<file path="config.mk">
export PLATFORM = asap7
export DESIGN_NAME = gb_envelope_bank
export DESIGN_NICKNAME = d
export VERILOG_FILES = /design/src/rtl/gb_apu_pkg.sv /design/src/rtl/gb_envelope_channel.sv /design/src/rtl/gb_envelope_bank.sv
export SDC_FILE = /design/constraint.sdc
export NUM_CORES = 1
export LEC_CHECK = 0
export BUFFER_PORTS_ARGS = -buffer_cell BUFx2_ASAP7_75t_R
export CAP_MARGIN = 0
export CORE_ASPECT_RATIO = 1.4
export CORE_MARGIN = 2.5
export CORE_UTILIZATION = 46
export CORNER = TC
export CTS_CLUSTER_DIAMETER = 8
export DETAILED_ROUTE_END_ITERATION = 8
export GPL_TIMING_DRIVEN = 1
export MAX_ROUTING_LAYER = M5
export PLACE_DENSITY = 0.8
export SLEW_MARGIN = 10
export SYNTH_ARGS = -nofsm -noshare
export SYNTH_HDL_FRONTEND = slang
export SYNTH_SLANG_ARGS = --single-unit
</file>
<file path="constraint.sdc">
# times in ps, capacitances in fF
create_clock -name clk -period 230 [get_ports clk]
set_input_delay 34.5 -clock clk [delete_from_list [all_inputs] [get_ports clk]]
set_output_delay 34.5 -clock clk [all_outputs]
set_load 1 [all_outputs]
</file>
<file path="src/rtl/gb_apu_pkg.sv">
// Shared APU constants and helpers for the envelope bank and its channel units.
package gb_apu_pkg;

  localparam int ENV_NUM_CH   = 3;
  localparam int ENV_VOL_W    = 4;
  localparam int ENV_PERIOD_W = 3;

  // Full-scale volume for a given width, usable in localparam expressions.
  function automatic int full_scale(input int width);
    return (1 << width) - 1;
  endfunction

endpackage

</file>
<file path="src/rtl/gb_envelope_channel.sv">
// One envelope unit: ramps the volume one step every latched-period ticks until it
// reaches a bound, then freezes there with active cleared.
module gb_envelope_channel
  import gb_apu_pkg::*;
#(
  parameter int VOL_W    = ENV_VOL_W,
  parameter int PERIOD_W = ENV_PERIOD_W
) (
  input  logic                clk,
  input  logic                rst,
  input  logic                tick_i,
  input  logic                start_i,
  input  logic [VOL_W-1:0]    init_vol_i,
  input  logic                increasing_i,
  input  logic [PERIOD_W-1:0] period_i,
  output logic [VOL_W-1:0]    vol_o,
  output logic                active_o
);

  localparam logic [VOL_W-1:0]    VolMax   = VOL_W'(full_scale(VOL_W));
  localparam logic [VOL_W-1:0]    VolOne   = VOL_W'(1);
  localparam logic [PERIOD_W-1:0] TimerOne = PERIOD_W'(1);

  logic [VOL_W-1:0]    vol_q, vol_d;
  logic [PERIOD_W-1:0] timer_q, timer_d;
  logic [PERIOD_W-1:0] period_q, period_d;
  logic                active_q, active_d;

  // Start overrides a coincident tick; a step at the bound clears active instead of wrapping.
  always_comb begin
    vol_d    = vol_q;
    timer_d  = timer_q;
    period_d = period_q;
    active_d = active_q;
    if (start_i) begin
      vol_d    = init_vol_i;
      period_d = period_i;
      timer_d  = period_i;
      active_d = (period_i != '0);
    end else if (tick_i && active_q) begin
      if (timer_q > TimerOne) begin
        timer_d = timer_q - TimerOne;
      end else if (timer_q == TimerOne) begin
        timer_d = period_q;
        if (increasing_i) begin
          if (vol_q != VolMax) vol_d = vol_q + VolOne;
          else                 active_d = 1'b0;
        end else begin
          if (vol_q != '0) vol_d = vol_q - VolOne;
          else             active_d = 1'b0;
        end
      end
    end
  end

  always_ff @(posedge clk) begin
    if (rst) begin
      vol_q    <= '0;
      timer_q  <= '0;
      period_q <= '0;
      active_q <= 1'b0;
    end else begin
      vol_q    <= vol_d;
      timer_q  <= timer_d;
      period_q <= period_d;
      active_q <= active_d;
    end
  end

  assign vol_o    = vol_q;
  assign active_o = active_q;

endmodule

</file>
<file path="src/rtl/gb_envelope_bank.sv">
// Bank of independent envelope units sharing the frame-sequencer tick; unpacks the
// per-channel register buses and derives the DAC enables.
module gb_envelope_bank
  import gb_apu_pkg::*;
#(
  parameter int NUM_CH   = ENV_NUM_CH,
  parameter int VOL_W    = ENV_VOL_W,
  parameter int PERIOD_W = ENV_PERIOD_W
) (
  input  logic                       clk,
  input  logic                       rst,
  input  logic                       clk_vol_env,
  input  logic [NUM_CH-1:0]          start,
  input  logic [NUM_CH*VOL_W-1:0]    initial_volume,
  input  logic [NUM_CH-1:0]          envelope_increasing,
  input  logic [NUM_CH*PERIOD_W-1:0] num_envelope_sweeps,
  output logic [NUM_CH*VOL_W-1:0]    target_vol,
  output logic [NUM_CH-1:0]          env_active,
  output logic [NUM_CH-1:0]          dac_enabled
);

  for (genvar i = 0; i < NUM_CH; i++) begin : g_ch
    gb_envelope_channel #(
      .VOL_W   (VOL_W),
      .PERIOD_W(PERIOD_W)
    ) u_channel (
      .clk         (clk),
      .rst         (rst),
      .tick_i      (clk_vol_env),
      .start_i     (start[i]),
      .init_vol_i  (initial_volume[i*VOL_W +: VOL_W]),
      .increasing_i(envelope_increasing[i]),
      .period_i    (num_envelope_sweeps[i*PERIOD_W +: PERIOD_W]),
      .vol_o       (target_vol[i*VOL_W +: VOL_W]),
      .active_o    (env_active[i])
    );

    // The DAC stays powered unless the channel is programmed to decay from silence.
    assign dac_enabled[i] = (initial_volume[i*VOL_W +: VOL_W] != '0) || envelope_increasing[i];
  end

endmodule

</file>
<file path="asap7_excerpts/config.mk">
# From asap7/config.mk (excerpt)
# A value set with ?= is a default, which the design's own settings replace.
export DONT_USE_CELLS          = *x1p*_ASAP7* *xp*_ASAP7*
export DONT_USE_CELLS          += SDF* ICG*
export PLACE_DENSITY ?= 0.60
export MIN_ROUTING_LAYER       ?= M2
export MIN_CLK_ROUTING_LAYER   ?= M4
export MAX_ROUTING_LAYER       ?= M7
</file>
<file path="asap7_excerpts/tech.lef">
# From asap7/lef/asap7_tech_1x_201209.lef (excerpt)
LAYER M1
  TYPE ROUTING ;
  DIRECTION VERTICAL ;
  PITCH 0.036 ;
  WIDTH 0.018 ;
END M1
LAYER M2
  TYPE ROUTING ;
  DIRECTION HORIZONTAL ;
  WIDTH 0.018 ;
  PITCH 0.045 0.036 ;
END M2
LAYER M3
  TYPE ROUTING ;
  DIRECTION VERTICAL ;
  PITCH 0.036 ;
  WIDTH 0.018 ;
END M3
LAYER M4
  TYPE ROUTING ;
  DIRECTION HORIZONTAL ;
  PITCH 0.048 ;
  WIDTH 0.024 ;
END M4
LAYER M5
  TYPE ROUTING ;
  DIRECTION VERTICAL ;
  PITCH 0.048 ;
  WIDTH 0.024 ;
END M5
LAYER M6
  TYPE ROUTING ;
  DIRECTION HORIZONTAL ;
  PITCH 0.064 ;
  WIDTH 0.032 ;
END M6
LAYER M7
  TYPE ROUTING ;
  DIRECTION VERTICAL ;
  PITCH 0.064 ;
  WIDTH 0.032 ;
  TYPE ROUTING ;
  DIRECTION VERTICAL ;
END M7
# From asap7/lef/asap7sc7p5t_28_R_1x_220121a.lef (excerpt)
SITE asap7sc7p5t
  CLASS CORE ;
  SIZE 0.054 BY 0.270 ;
END asap7sc7p5t
</file>
<file path="asap7_excerpts/setRC.tcl">
# From asap7/setRC.tcl (excerpt)
# Resistance in kohm and capacitance in fF, per um of wire. Final timing uses extracted values instead.
set_layer_rc -layer M2 -resistance 4.62311E-02 -capacitance 1.84542E-01
set_layer_rc -layer M3 -resistance 3.63251E-02 -capacitance 1.53955E-01
set_layer_rc -layer M4 -resistance 2.03083E-02 -capacitance 1.89434E-01
set_layer_rc -layer M5 -resistance 1.93005E-02 -capacitance 1.71593E-01
set_layer_rc -layer M6 -resistance 1.18619E-02 -capacitance 1.76146E-01
set_layer_rc -layer M7 -resistance 1.25311E-02 -capacitance 1.47030E-01
set_wire_rc -signal -resistance 3.23151E-02 -capacitance 1.73323E-01
set_wire_rc -clock -resistance 5.13971E-02 -capacitance 1.44549E-01
</file>
<file path="asap7_excerpts/cells.lib">
/* Excerpt of the cell library that the flow read, with its values unchanged. Cells: for some kinds
   of gate, the type with the most total area after synthesis of the first run. Some cells of the
   worst setup path after synthesis of the first run are included. Delay tables are given for some
   arcs of that path, cut to the rows and columns near its slews and loads. Of an arc's conditions,
   only those that set its delay on the path are kept. The other tables are samples, cut to their
   first index points. Units and nominal conditions, the same in each file, are given once. Other
   cells, attributes and tables are omitted. */
/* asap7/lib/NLDM/asap7sc7p5t_AO_RVT_TT_nldm_211120.lib.gz */
library (asap7sc7p5t_AO_RVT_TT_nldm_211120) {
  delay_model : table_lookup;
  capacitive_load_unit (1,ff);
  leakage_power_unit : "1pW";
  time_unit : "1ps";
  voltage_unit : "1V";
  nom_temperature : 25;
  nom_voltage : 0.7;
  operating_conditions (PVT_0P7V_25C) {
    process : 1;
    temperature : 25;
    voltage : 0.7;
  }
  lu_table_template (delay_template_7x7_x1) {
    variable_1 : input_net_transition;
    variable_2 : total_output_net_capacitance;
  }
  cell (AO21x1_ASAP7_75t_R) {
    area : 0.08748;
    pin (Y) {
      direction : output;
      function : "(A1 * A2) + (B)";
      timing () {
        related_pin : "B";
        timing_sense : positive_unate;
        timing_type : combinational;
        when : "(!A1 * A2)";
        cell_rise (delay_template_7x7_x1) {
          index_1 ("10, 20");
          index_2 ("0.72, 1.44");
          values ( \
            "15.5146, 18.6053", \
            "18.483, 21.5831" \
          );
        }
      }
    }
    pin (A1) {
      direction : input;
      capacitance : 0.556025;
    }
    pin (A2) {
      direction : input;
      capacitance : 0.57002;
    }
    pin (B) {
      direction : input;
      capacitance : 0.570737;
    }
  }
  cell (AOI21x1_ASAP7_75t_R) {
    area : 0.11664;
    leakage_power () {
      value : 126.959;
    }
    pin (Y) {
      direction : output;
      function : "(!A1 * !B) + (!A2 * !B)";
    }
    pin (A1) {
      direction : input;
      capacitance : 1.11252;
    }
    pin (A2) {
      direction : input;
      capacitance : 0.963289;
    }
    pin (B) {
      direction : input;
      capacitance : 1.13437;
    }
  }
}
/* asap7/lib/NLDM/asap7sc7p5t_OA_RVT_TT_nldm_211120.lib.gz */
library (asap7sc7p5t_OA_RVT_TT_nldm_211120) {
  lu_table_template (delay_template_7x7_x1) {
    variable_1 : input_net_transition;
    variable_2 : total_output_net_capacitance;
  }
  power_lut_template (power_template_7x7_x1) {
    variable_1 : input_transition_time;
    variable_2 : total_output_net_capacitance;
  }
  cell (OA211x2_ASAP7_75t_R) {
    area : 0.11664;
    leakage_power () {
      value : 158.446;
    }
    pin (Y) {
      direction : output;
      function : "(A1 * B * C) + (A2 * B * C)";
      timing () {
        related_pin : "A2";
        timing_sense : positive_unate;
        timing_type : combinational;
        cell_rise (delay_template_7x7_x1) {
          index_1 ("5, 10, 20");
          index_2 ("1.44, 2.88");
          values ( \
            "25.6202, 29.7488", \
            "26.9436, 31.0814", \
            "29.9906, 34.1595" \
          );
        }
      }
      internal_power () {
        related_pin : "C";
        when : "(!A1 * A2 * B)";
        rise_power (power_template_7x7_x1) {
          index_1 ("5, 10");
          index_2 ("1.44, 2.88, 5.76");
          values ( \
            "0.182451, 0.188444, 0.196101", \
            "0.18054, 0.186668, 0.194851" \
          );
        }
      }
    }
    pin (A1) {
      direction : input;
      capacitance : 0.488092;
    }
    pin (A2) {
      direction : input;
      capacitance : 0.516908;
    }
    pin (B) {
      direction : input;
      capacitance : 0.393812;
    }
    pin (C) {
      direction : input;
      capacitance : 0.404454;
    }
  }
}
/* asap7/lib/NLDM/asap7sc7p5t_SEQ_RVT_TT_nldm_220123.lib */
library (asap7sc7p5t_SEQ_RVT_TT_nldm_220123) {
  lu_table_template (delay_template_7x7) {
    variable_1 : input_net_transition;
    variable_2 : total_output_net_capacitance;
  }
  power_lut_template (passive_power_template_7x1) {
    variable_1 : input_transition_time;
  }
  cell (DFFHQNx1_ASAP7_75t_R) {
    area : 0.2916;
    leakage_power () {
      value : 229.737;
    }
    pin (QN) {
      direction : output;
      function : "IQN";
      timing () {
        related_pin : "CLK";
        timing_sense : non_unate;
        timing_type : rising_edge;
        cell_rise (delay_template_7x7) {
          index_1 ("5, 10");
          index_2 ("2.88, 5.76");
          values ( \
            "59.6949, 73.0025", \
            "61.4278, 74.7336" \
          );
        }
      }
    }
    pin (CLK) {
      direction : input;
      capacitance : 0.474736;
      internal_power () {
        when : "(!D * !QN)";
        fall_power (passive_power_template_7x1) {
          index_1 ("5, 10");
          values ( \
            "0.573837, 0.570405" \
          );
        }
      }
    }
    pin (D) {
      direction : input;
      capacitance : 0.558822;
    }
    ff (IQN,IQNN) {
      clocked_on : "CLK";
      next_state : "!D";
    }
  }
}
/* asap7/lib/NLDM/asap7sc7p5t_SIMPLE_RVT_TT_nldm_211120.lib.gz */
library (asap7sc7p5t_SIMPLE_RVT_TT_nldm_211120) {
  lu_table_template (delay_template_7x7_x1) {
    variable_1 : input_net_transition;
    variable_2 : total_output_net_capacitance;
  }
  cell (NAND2x1_ASAP7_75t_R) {
    area : 0.08748;
    leakage_power () {
      value : 91.2355;
    }
    pin (Y) {
      direction : output;
      function : "(!A) + (!B)";
    }
    pin (A) {
      direction : input;
      capacitance : 0.990183;
    }
    pin (B) {
      direction : input;
      capacitance : 0.990331;
    }
  }
  cell (NOR2x1_ASAP7_75t_R) {
    area : 0.08748;
    leakage_power () {
      value : 82.0628;
    }
    pin (Y) {
      direction : output;
      function : "(!A * !B)";
    }
    pin (A) {
      direction : input;
      capacitance : 1.00136;
    }
    pin (B) {
      direction : input;
      capacitance : 1.01718;
    }
  }
  cell (OR3x1_ASAP7_75t_R) {
    area : 0.08748;
    pin (Y) {
      direction : output;
      function : "(A) + (B) + (C)";
      timing () {
        related_pin : "C";
        timing_sense : positive_unate;
        timing_type : combinational;
        cell_fall (delay_template_7x7_x1) {
          index_1 ("10, 20");
          index_2 ("0.72, 1.44");
          values ( \
            "29.074, 32.6708", \
            "31.1625, 34.7543" \
          );
        }
      }
    }
    pin (A) {
      direction : input;
      capacitance : 0.591509;
    }
    pin (B) {
      direction : input;
      capacitance : 0.553062;
    }
    pin (C) {
      direction : input;
      capacitance : 0.553348;
    }
  }
}
</file>
Word-level counts from Yosys, hierarchy flattened
Index checks and enable logic that the tools add are counted.

storage, ports and cells
  logic and storage cells = 132
  register bits = 33
  input port bits = 30
  output and inout bits = 18

cells by class
  magnitude comparators = 3
  equal/unequal tests = 18
  mux-type cells = 54
  reductions and logical operators = 36
  add/sub/neg operators = 9

operator list
  cell                                                            number
  two-way mux 4 bit                                               21
  two-way mux 3 bit                                               12
  AND reduction 5 bit                                             6
  nonzero test 3 bit                                              9
  nonzero test 4 bit                                              6
  two-way mux 1 bit                                               21
  != test 3 bit (second input constant)                           6
  adder 4 x 1 -> 4 bit (second input constant)                    3
  != test 4 bit (second input constant)                           3
  nonzero test 2 bit                                              6
  subtractor 4 x 1 -> 4 bit (second input constant)               3
  == test 3 x 1 -> 1 bit (second input constant)                  3
  greater-than comparator 3 x 1 -> 1 bit (second input constant)  3
  != test 3 x 2 -> 1 bit (second input constant)                  3
  subtractor 3 x 1 -> 3 bit (second input constant)               3
  != test 2 bit (second input constant)                           3
  AND reduction 2 bit                                             3
  logical AND 1 bit                                               3
  logical OR 1 bit                                                3

Logic depth before layout (Yosys ltp)
Gate-level depths: netlist of the first run.

  depth after elaboration = 7
  depth in mapped cells = 7
  mapped depth without buffers = 7

By module
A second synthesis of the first run with hierarchy kept.

unflattened totals
  cells, all modules = 250
  area total of the unflattened synthesis = 31.682 sq um

by module, submodules not included
  module                                       area an instance (sq um)  cells an instance  times used  seq. area each (sq um)
  gb_envelope_channel (g_ch[0].u_channel ...)  10.468                    82                 2           3.208
  gb_envelope_channel (g_ch[2].u_channel)      10.396                    83                 1           3.208
  gb_envelope_bank                             0.350                     3                  1           0.000

Worst setup path after synthesis of the first run
No wires, ideal clock.

  path type = reg-to-reg
  start = register g_ch[2].u_channel.vol_q[0]
  end = register g_ch[2].u_channel.vol_q[2]
  library setup time = 20.1 ps
  clock period less this slack = 269.3 ps
  buffers on the path = 0
  arrival time = 249.2 ps
  required time = 209.9 ps
  stages on the path, launching flop included = 8
  setup slack = -39.3 ps
  path through = DFFHQNx1 INVx1 FAx1 XNOR2x2 OR3x1 NAND2x1 AO21x1 OA211x2

between the ends
  longest elaborated chain between the ends = 7
  elaborated cells between the ends (all ways) = 14
  those cells by class = add/sub (2); eq/ne (2); mux (7); reduce/logical (3)

ends and longest elaborated chain
  what                                                                      RTL line                                              RTL
  start, declared                                                           gb_envelope_channel.sv:24                             logic [VOL_W-1:0] vol_q, vol_d;
  start signal, assigned                                                    gb_envelope_channel.sv:63                             vol_q <= vol_d;
  subtractor 4 x 1 -> 4 bit / adder 4 x 1 -> 4 bit (equally long branches)  gb_envelope_channel.sv:49, gb_envelope_channel.sv:46
  two-way mux 4 bit (on tied branches)                                      gb_envelope_channel.sv:49, gb_envelope_channel.sv:46
  two-way mux 4 bit                                                         gb_envelope_channel.sv:45                             if (increasing_i) begin
  two-way mux 4 bit                                                         gb_envelope_channel.sv:43                             end else if (timer_q == TimerOne) begin
  two-way mux 4 bit                                                         gb_envelope_channel.sv:41                             if (timer_q > TimerOne) begin
  two-way mux 4 bit                                                         gb_envelope_channel.sv:40                             end else if (tick_i && active_q) begin
  two-way mux 4 bit                                                         gb_envelope_channel.sv:35                             if (start_i) begin

Several ways; a longest one is shown, not always the timed one. The select of a mux whose other input is x is not followed.
A chain may end at the register's enable or synchronous reset.

Worst setup path in the final report of the first run
Ends and elaborated chain as after synthesis.

Use of the excerpt's cells after synthesis of the first run
instances and area
  cell type                      number  area of all instances (sq um)
  DFFHQNx1                       33      9.623
  OA211x2                        18      2.100
  NAND2x1                        22      1.925
  AOI21x1                        12      1.400
  NOR2x1                         16      1.400
  OR3x1                          15      1.312
  AO21x1                         14      1.225
  types not in the excerpt (29)  138     13.486
  all cells                      268     32.470

Slew, load and delay along the worst setup path after synthesis of the first run
No wires, ideal clock.

start of the path
  path type = reg-to-reg
  launch clock arrival = 0.0 ps

arc by arc
  cell type  arc        edge in and out  input slew (ps)  fanout  output load (fF)  arc delay (ps)  output arrival (ps)
  DFFHQNx1   CLK to QN  rise to rise     0.0              5       3.24              59.6            59.6
  INVx1      A to Y     rise to fall     40.1             4       4.51              30.5            90.2
  FAx1       B to CON   fall to rise     37.3             1       0.94              32.4            122.6
  XNOR2x2    B to Y     rise to fall     41.8             2       1.70              43.1            165.6
  OR3x1      C to Y     fall to fall     13.0             1       0.95              30.9            196.5
  NAND2x1    A to Y     fall to rise     13.7             1       0.56              12.8            209.3
  AO21x1     B to Y     rise to rise     13.1             1       0.52              15.6            224.8
  OA211x2    A2 to Y    rise to rise     9.7              1       0.56              24.3            249.2

end of the path
  arrival time = 249.2 ps
  required time = 209.9 ps
  setup slack = -39.3 ps

==> metrics.cfg, run 1 <==
[run_status]
status=finished with violations
violations=setup timing

[critical_path]
critical_path.endpoint_type=flip-flop
critPathLaunchType=flip-flop
path_class=flip-flop to flip-flop
arrival_ps=281
worst_ep_required_time_ps=273
path_max_fanout=2

[timing]
setup_ws_ps=-7.683
rsz0062_at_grt=yes
finalCriticalPeriod_ps=237.7
finalSetupViolations=6
hold_violations=0
slew_viol_final=0
fin_skew_ps=4.798
relSlewSlack_pct=81.29
finalCritPeriodShare_pct=103.3
fmaxAchievable_mhz=4207
tightestPinTransition_ps=59.88

[logic_synthesis]
synth_xor_area_share_pct=1.482
syn_area_per_cell_um2=0.1212
synth_nets=301
synth_compound_area_share_pct=25.82
synth_area_um2=32.47
ys_warn_count=1
ys_ff_latch=33
synth_top_area_cell=DFFHQNx1
synthAdderAreaFrac_pct=1.886
synth_area_leaders=DFFHQNx1, OA211x2, NAND2x1, AOI21x1, NOR2x1
synth_ff_type=DFFHQNx1
async_reset_ff_share_pct=0
synth.distinct_cells=36
seq_area_frac_synth_pct=29.64
synth_cells=268
synth_top_area_share_pct=29.64
yosys.area_share.simple_pct=31.03
synth_comb_area_leader=simple AND/OR/NAND/NOR gates

[final_layout]
fillerInstances=372
fin_util_pct=60.56
num_antenna_cells=0
drive_above_1_share_pct=48.58
final_common_cell=BUFx2
postLayoutCellArea_um2=41.32
nNetsFinal=385
syn_to_final_growth_pct=27.26
mostFrequentLayoutCells=BUFx2, BUFx3, DFFHQNx1, INVx1, NAND2x1

[clocking]
root_buffer=BUFx2
clk_latency_ps=51
cts_resized=0
cts_buffers=5
cts_tree=done
cts_htree_levels=2
cts_sinks=33
clockBufferDepth=2
clkSlewWorstSetupHoldPaths_ps=32

[global_route]
grt_max_degree=17
grt_pass1_vias=2572
grt_usage_pct=6.465
globalRouteOverflowTotal=0
grt_pass1_wl_um=1193

[die]
row_count=36
die_h_um=14.94
core_um2=68.23
dieArea_um2=180.8
start_util_pct=47.59
io-pin-count=48
fp.dieW_um=12.10

[placed_design]
io_buffers=47
routabilityCongestion=0.6324
hpwl_um=612.4
placed_cell_area_um2=40.17

[route]
finalWirelength_um=739
drt-pass1-iter-count=4
drc_errors=0
wire_per_inst_um=1.743
drt_iter0_drc=105
ant_nets=0
viasPerCell=6.394
vias=2711

[job]
maxCapViolations=0

[pwr]
worst_ir_drop_vdd_mv=2.828
p_per_area_nw_per_um2=10740
p_leak_nw=34.50

[hold_path]
min_path_type=input pin to flip-flop

cell usage after synthesis, types with 2 or more instances:
| library cell | n |
|---|---|
| DFFHQNx1 | 33 |
| INVx1 | 28 |
| NAND2x1 | 22 |
| OA211x2 | 18 |
| NOR2x1 | 16 |
| OR3x1 | 15 |
| AO21x1 | 14 |
| AOI21x1 | 12 |
| BUFx2 | 11 |
| OA21x2 | 11 |
| OR4x1 | 11 |
| OAI21x1 | 10 |
| AND2x2 | 9 |
| OR2x2 | 7 |
| AND4x1 | 6 |
| INVx2 | 6 |
| AND3x1 | 4 |
| AND4x2 | 3 |
| AND5x1 | 3 |
| FAx1 | 3 |
| OA31x2 | 3 |
| OR5x1 | 3 |
| XNOR2x2 | 3 |
| AND5x2 | 2 |
| AO221x1 | 2 |
| BUFx4f | 2 |
| BUFx6f | 2 |
final cells by class:
type / count / area [um2] / area share (%)
clock buffers: 7 / 0.5540 / 1.341
inverters: 36 / 1.837 / 4.446
multi-input cells: 182 / 19.57 / 47.35
flip-flops and latches: 33 / 9.623 / 23.29
well taps: 72 / 2.100 / 5.081
repair buffers: 94 / 7.640 / 18.49
report_power, final:
part | internal [mW] | total, mW | switching [mW]
sequential | 0.185 | 0.197 | 0.0120
clock | 0.0344 | 0.0893 | 0.0549
combinational | 0.0832 | 0.158 | 0.0743
critical path, stage by stage (launching register included):
cell	delay, ps
DFFHQNx1	63
INVx2	15
FAx1	27
XNOR2x2	44
OR3x1	30
NAND2x1	11
AO21x1	16
OA211x2	24
cell families (layout without fill, tap and decap cells):
logic type      Yosys count  after routing
simple gates            103            103
xor+xnor                  3              3
fa+ha+maj                 3              3
flops                    33             33
buf+inv                  53            137
compound gates           73             73
timing repair:
item | in CTS | in global routing
setup buffers | 3 | 3
hold endpoints to repair | 0 | 1
pin swaps | 7 | 2
hold buffers | 0 | 1
endpoints found under the setup margin | 8 | 8
final timing paths:
| kind | slack, ps | start | cells after the start | end |
|---|---|---|---|---|
| setup / recovery | -8 | g_ch[2].u_channel.vol_o[0] | 7 | g_ch[2].u_channel.vol_o[2] |
| hold reg to reg | 51 | g_ch[1].u_channel.period_q[0] | 1 | g_ch[1].u_channel.period_q[0] |
| setup reg to reg | -8 | g_ch[2].u_channel.vol_o[0] | 7 | g_ch[2].u_channel.vol_o[2] |
| hold / removal | 5 | num_envelope_sweeps[7] | 3 | g_ch[2].u_channel.period_q[1] |
sequential cells by signal, summed over array words and instances, names as in the netlist:
register and flops:
g_ch.u_channel.timer_q 9, g_ch.u_channel.active_o 3, g_ch.u_channel.period_q 9, g_ch.u_channel.vol_o 12
metal layers:
metal	routed length (um)	part of all wire, %	GRT usage, %
M2	263	36	9.267
M3	362	49	10.27
M4	87	12	3.077
M5	26	3.5	1.519
M6	0	0	-
M7	0	0	-
metrics by stage:
step	hold WS [ps]	setup TNS [ps]	power (mW)	instances	worst slack, ps
floorplan	40.87	-103.6	0.3121	268	-24.97
global placement	51.18	-14.18	0.3554	410	-7.438
detailed placement	51.70	-36.36	0.3575	410	-11.96
CTS	1.681	-15.62	0.4440	420	-6.453
global route	3.048	-54.31	0.4594	424	-12.29
finish	5.154	-16.68	0.4437	424	-7.683
Note: power is estimated with default switching activity, not from simulation.
==> run 2: changes to the inputs <==
--- a/config.mk
+++ b/config.mk
@@ -15,7 +15,7 @@
 export DETAILED_ROUTE_END_ITERATION = 8
 export GPL_TIMING_DRIVEN = 1
 export MAX_ROUTING_LAYER = M5
-export PLACE_DENSITY = 0.8
+export PLACE_DENSITY = 0.77
 export SLEW_MARGIN = 10
 export SYNTH_ARGS = -nofsm -noshare
 export SYNTH_HDL_FRONTEND = slang
==> constraint.sdc (replaced) <==
# times in ps, capacitances in fF
create_clock -name clk -period 219 [get_ports clk]
set_input_delay 32.85 -clock clk [delete_from_list [all_inputs] [get_ports clk]]
set_output_delay 32.85 -clock clk [all_outputs]
set_load 1 [all_outputs]
==> run 2 against run 1 <==
Net effect: the run still ends with setup timing unresolved; critical path type unchanged; clock power is 5.4% higher; non-clock buffer count up 12; sequential share of layout area is 0.61 points lower; clock-buffer cell count is the same; clock skew down 0.94 ps; largest power group unchanged; first-iteration DRC count fell by 13%; setup slack worse by 12 ps.
==> metrics.cfg, run 2 (same netlist as run 1, synthesis figures left out) <==
[final_layout]
fillerInstances=387
syn_to_final_growth_pct=30.67
largest_reg_flops=12
mostFrequentLayoutCells=BUFx3, BUFx2, DFFHQNx1, INVx1, NAND2x1
multi_input_area_um2=19.57
nNetsFinal=397
final_common_cell=BUFx3
drive_above_1_share_pct=50.82
seqCellArea_um2=9.623
num_antenna_cells=0

[critical_path]
cp.buffers_inverters=1
worst_ep_required_time_ps=262
cp_cell_sequence=INVx2 -> FAx1 -> XNOR2x2 -> OR3x1 -> NAND2x1 -> AO21x1 -> OA211x2
path_max_fanout=2
path_class=flip-flop to flip-flop
arrival_ps=281
cpPeakStageDelay_ps=62
crit_family=flip-flops
crit_path_top_delay_cell=DFFHQNx1
critical_path.endpoint_type=flip-flop
critPathLaunchType=flip-flop

[timing]
finalCritPeriodShare_pct=108.9
holdWs_ps=3.989
slew_viol_final=0
relSlewSlack_pct=80.64
finalCriticalPeriod_ps=238.4
fin_skew_ps=3.860
hold_violations=0
fmaxAchievable_mhz=4195
setup_ws_ps=-19.39
tightestPinTransition_ps=61.96
rsz0062_at_grt=yes
finalSetupViolations=12

[clocking]
cts_sinks=33
cts_htree_levels=2
clk_latency_ps=51
root_buffer=BUFx2
clockBufferDepth=2
cts_tree=done
cts_buffers=5
clkSlewWorstSetupHoldPaths_ps=30

[job]
maxCapViolations=0

[global_route]
grt_pass1_wl_um=1203
grt_max_degree=17
globalRouteOverflowTotal=0
grt_pass1_vias=2641
grt_usage_pct=6.480

[placed_design]
io_buffers=47
dp_slack_ps=-27.12
hpwl_um=617
routabilityCongestion=0.6123

[die]
die_h_um=14.94
core_um2=68.23
io-pin-count=48
start_util_pct=47.59
fp.dieW_um=12.10
dieArea_um2=180.8
row_count=36

[route]
drc_errors=0
route.m3.wl_um=372
vias=2778
viasPerCell=6.372
drt-pass1-iter-count=3
finalWirelength_um=744
wire_per_inst_um=1.706
wl_m4_um=80
drt_iter0_drc=91
ant_nets=0
wl_m2_um=263

[run_status]
violations=setup timing
status=finished with violations

[hold_path]
min_path_type=input pin to flip-flop

[pwr]
p_per_area_nw_per_um2=11230
worst_ir_drop_vdd_mv=2.605
p_leak_nw=36.28

run 2: through the flow:
stage,cell area [um2],std cells,util (%),setup TNS [ps],total power [mW]
floorplan,32.56,268,-,-208.4,0.3280
detailed placement,41.03,421,60.13,-136.1,0.3823
global placement,41.03,421,60.13,-99.16,0.3800
global route,42.43,436,62.18,-169.5,0.4932
CTS,42.03,433,61.60,-95.48,0.4752
finish,42.43,436,62.18,-95.51,0.4765
run 2: what timing repair did:
action | 4_1_cts | 5_1_grt
endpoints found under the setup margin | 12 | 14
gates resized for setup | 1 | 3
hold buffers | 0 | 0
pin swaps | 8 | 6
setup buffers | 5 | 3
run 2: final timing paths:
check	cells past startpoint	endpoint	from	slack (ps)
worst min-delay path	3	g_ch[2].u_channel.period_q[0]	num_envelope_sweeps[6]	4
worst max-delay path	7	g_ch[2].u_channel.vol_o[2]	g_ch[2].u_channel.vol_o[1]	-19
worst min register to register	1	g_ch[2].u_channel.period_q[1]	g_ch[2].u_channel.period_q[1]	52
worst max register to register	7	g_ch[2].u_channel.vol_o[2]	g_ch[2].u_channel.vol_o[1]	-19
run 2: layout make-up:
cell class / instances / share of cell area, %
well taps: 72 / 4.948
inverters: 36 / 4.399
clock buffers: 7 / 1.306
flip-flops and latches: 33 / 22.68
repair buffers: 106 / 20.55
multi-input cells: 182 / 46.12
run 2: power by group:
| group | total [mW] | internal, mW | switching (mW) |
|---|---|---|---|
| clock | 0.0941 | 0.0360 | 0.0580 |
| sequential | 0.206 | 0.194 | 0.0117 |
| combinational | 0.177 | 0.0950 | 0.0815 |
run 2: routing by layer:
metal / track usage (%) / part of all wire, %
M7: - / 0
M6: - / 0
M5: 1.784 / 3.6
M4: 2.269 / 11
M3: 10.53 / 50
M2: 9.498 / 35
run 2: worst register-to-register path, delay by kind of cell, from the launching register on:
| kind | cells | stage delay, ps |
|---|---|---|
| buffers and inverters | 1 | 15 |
| DFF | 1 | 62 |
| xor gates and xnor gates | 1 | 44 |
| adders and majority gates | 1 | 28 |
| AOI/OAI and AO/OA | 2 | 41 |
| and+or+nand+nor | 2 | 41 |
==> run 3: changes to the inputs <==
--- a/config.mk
+++ b/config.mk
@@ -16,6 +16,7 @@
 export GPL_TIMING_DRIVEN = 1
 export MAX_ROUTING_LAYER = M5
 export PLACE_DENSITY = 0.77
+export RECOVER_POWER = 50
 export SLEW_MARGIN = 10
 export SYNTH_ARGS = -nofsm -noshare
 export SYNTH_HDL_FRONTEND = slang
==> run 3 against run 2 <==
Net effect: the run still ends with setup timing unresolved; clock skew about the same; register-to-register slack is essentially flat; global-route usage is the same; combinational power hardly changed; largest power group unchanged; highest routed layer unchanged.
==> metrics.cfg, run 3 (same netlist as run 1, synthesis figures left out) <==
[run_status]
status=finished with violations
violations=setup timing

[clocking]
cts_buffers=5
cts_sinks=33
cts_tree=done
root_buffer=BUFx2
clockBufferDepth=2
cts_htree_levels=2
ctsHoldBuffers=0
clk_latency_ps=51
clkSlewWorstSetupHoldPaths_ps=30

[critical_path]
path_class=flip-flop to flip-flop
r2r_slack_ps=-19
worst_ep_required_time_ps=262
r2r_start=g_ch[2].u_channel.vol_o[1]
critical_path.endpoint_type=flip-flop
cp-endpoint=g_ch[2].u_channel.vol_o[2]
path_max_fanout=2
rr_endpoint=g_ch[2].u_channel.vol_o[2]
crit_family=flip-flops
crit_path_top_delay_cell=DFFHQNx1
arrival_ps=281
cpPeakStageDelay_ps=62
critPathLaunchType=flip-flop
cp.buffers_inverters=1
crit_start=g_ch[2].u_channel.vol_o[1]
cp_cell_sequence=INVx2 -> FAx1 -> XNOR2x2 -> OR3x1 -> NAND2x1 -> AO21x1 -> OA211x2
cp.depth=7
rr_worst_depth=7

[die]
start_util_pct=47.59
fp.dieW_um=12.10
dieArea_um2=180.8
io-pin-count=48
die_h_um=14.94
row_count=36
core_um2=68.23

[timing]
finalSetupViolations=12
finalCritPeriodShare_pct=108.9
hold_violations=0
finalCriticalPeriod_ps=238.4
fmaxAchievable_mhz=4195
relSlewSlack_pct=80.64
finalSetupTns_ps=-95.69
slew_viol_final=0
tightestPinTransition_ps=61.96
fin_skew_ps=3.860
rsz0062_at_grt=yes
holdWs_ps=3.944
setup_ws_ps=-19.39

[final_layout]
largest_reg_flops=12
num_antenna_cells=0
mostFrequentLayoutCells=BUFx2, BUFx3, DFFHQNx1, INVx1, NAND2x1
nNetsFinal=397
postLayoutCellArea_um2=42.38
fillerInstances=386
syn_to_final_growth_pct=30.53
fin_util_pct=62.12
drive_above_1_share_pct=50.82

[route]
wire_per_inst_um=1.702
ant_nets=0
drt_iter0_drc=89
finalWirelength_um=742
drt-pass1-iter-count=3
viasPerCell=6.367
vias=2776
drc_errors=0

[global_route]
grt_pass1_wl_um=1203
grt_pass1_vias=2641
globalRouteOverflowTotal=0
grt_usage_pct=6.480
grt_max_degree=17

[hold_path]
min_path_type=input pin to flip-flop

[pwr]
worst_ir_drop_vdd_mv=2.604
p_per_area_nw_per_um2=11230
power_mw=0.4761
p_leak_nw=36.18

[job]
maxCapViolations=0

[placed_design]
io_buffers=47
routabilityCongestion=0.6123
placed_cell_area_um2=41.03
hpwl_um=617

[run 3: cell types whose count changed in the layout (fill, tap and decap cells not counted)]
cell   before  now
BUFx3      58   55
BUFx2      52   55
[run 3: where the power goes]
| group | internal (mW) | leakage, nW | switching (mW) |
|---|---|---|---|
| clock network | 0.0360 | 0.546 | 0.0580 |
| registers | 0.194 | 7.48 | 0.0117 |
| logic | 0.0947 | 28.2 | 0.0814 |
| total | 0.325 | 36.2 | 0.151 |
[run 3: layout make-up]
cell class / count / area, um2 / share of cell area (%)
multi-input cells: 182 / 19.57 / 46.16
flip-flops and latches: 33 / 9.623 / 22.70
repair buffers: 106 / 8.675 / 20.47
well taps: 72 / 2.100 / 4.954
inverters: 36 / 1.866 / 4.403
clock buffers: 7 / 0.5540 / 1.307
[run 3: metal layers]
metal / track usage (%) / routed length (um)
M2: 9.498 / 262
M3: 10.53 / 371
M4: 2.269 / 80
M5: 1.784 / 27
M6: - / 0
M7: - / 0
[run 3: worst min-delay path by stage]
| stage | startpoint | slack (ps) | end | cells past startpoint |
|---|---|---|---|---|
| floorplan | num_envelope_sweeps[6] | 39 | g_ch[2].u_channel.period_q[0] | 2 |
| global placement | g_ch[0].u_channel.period_q[0] | 51 | g_ch[0].u_channel.period_q[0] | 1 |
| detailed placement | g_ch[2].u_channel.period_q[1] | 53 | g_ch[2].u_channel.period_q[1] | 1 |
| CTS | num_envelope_sweeps[6] | 2 | g_ch[2].u_channel.period_q[0] | 3 |
| global route | num_envelope_sweeps[6] | 0.2 | g_ch[2].u_channel.period_q[0] | 3 |
| finish | num_envelope_sweeps[6] | 4 | g_ch[2].u_channel.period_q[0] | 3 |
[run 3: metrics by stage]
stage	instances	setup slack (ps)
after detailed placement	421	-27.12
after global placement	421	-17.37
after floorplan	268	-35.97
after CTS	433	-19.84
final	436	-19.39
after global routing	436	-29.16
[run 3: worst reg2reg max path: stages (launching register included)]
cell      delay, ps
DFFHQNx1         62
INVx2            15
FAx1             28
XNOR2x2          44
OR3x1            30
NAND2x1          11
AO21x1           17
OA211x2          24
[run 3: what timing repair did]
action	in CTS	in global routing
gates resized for setup	1	3
setup buffers	5	3
endpoints found under the hold margin	0	0
pin swaps	8	6
endpoints found under the setup margin	12	14
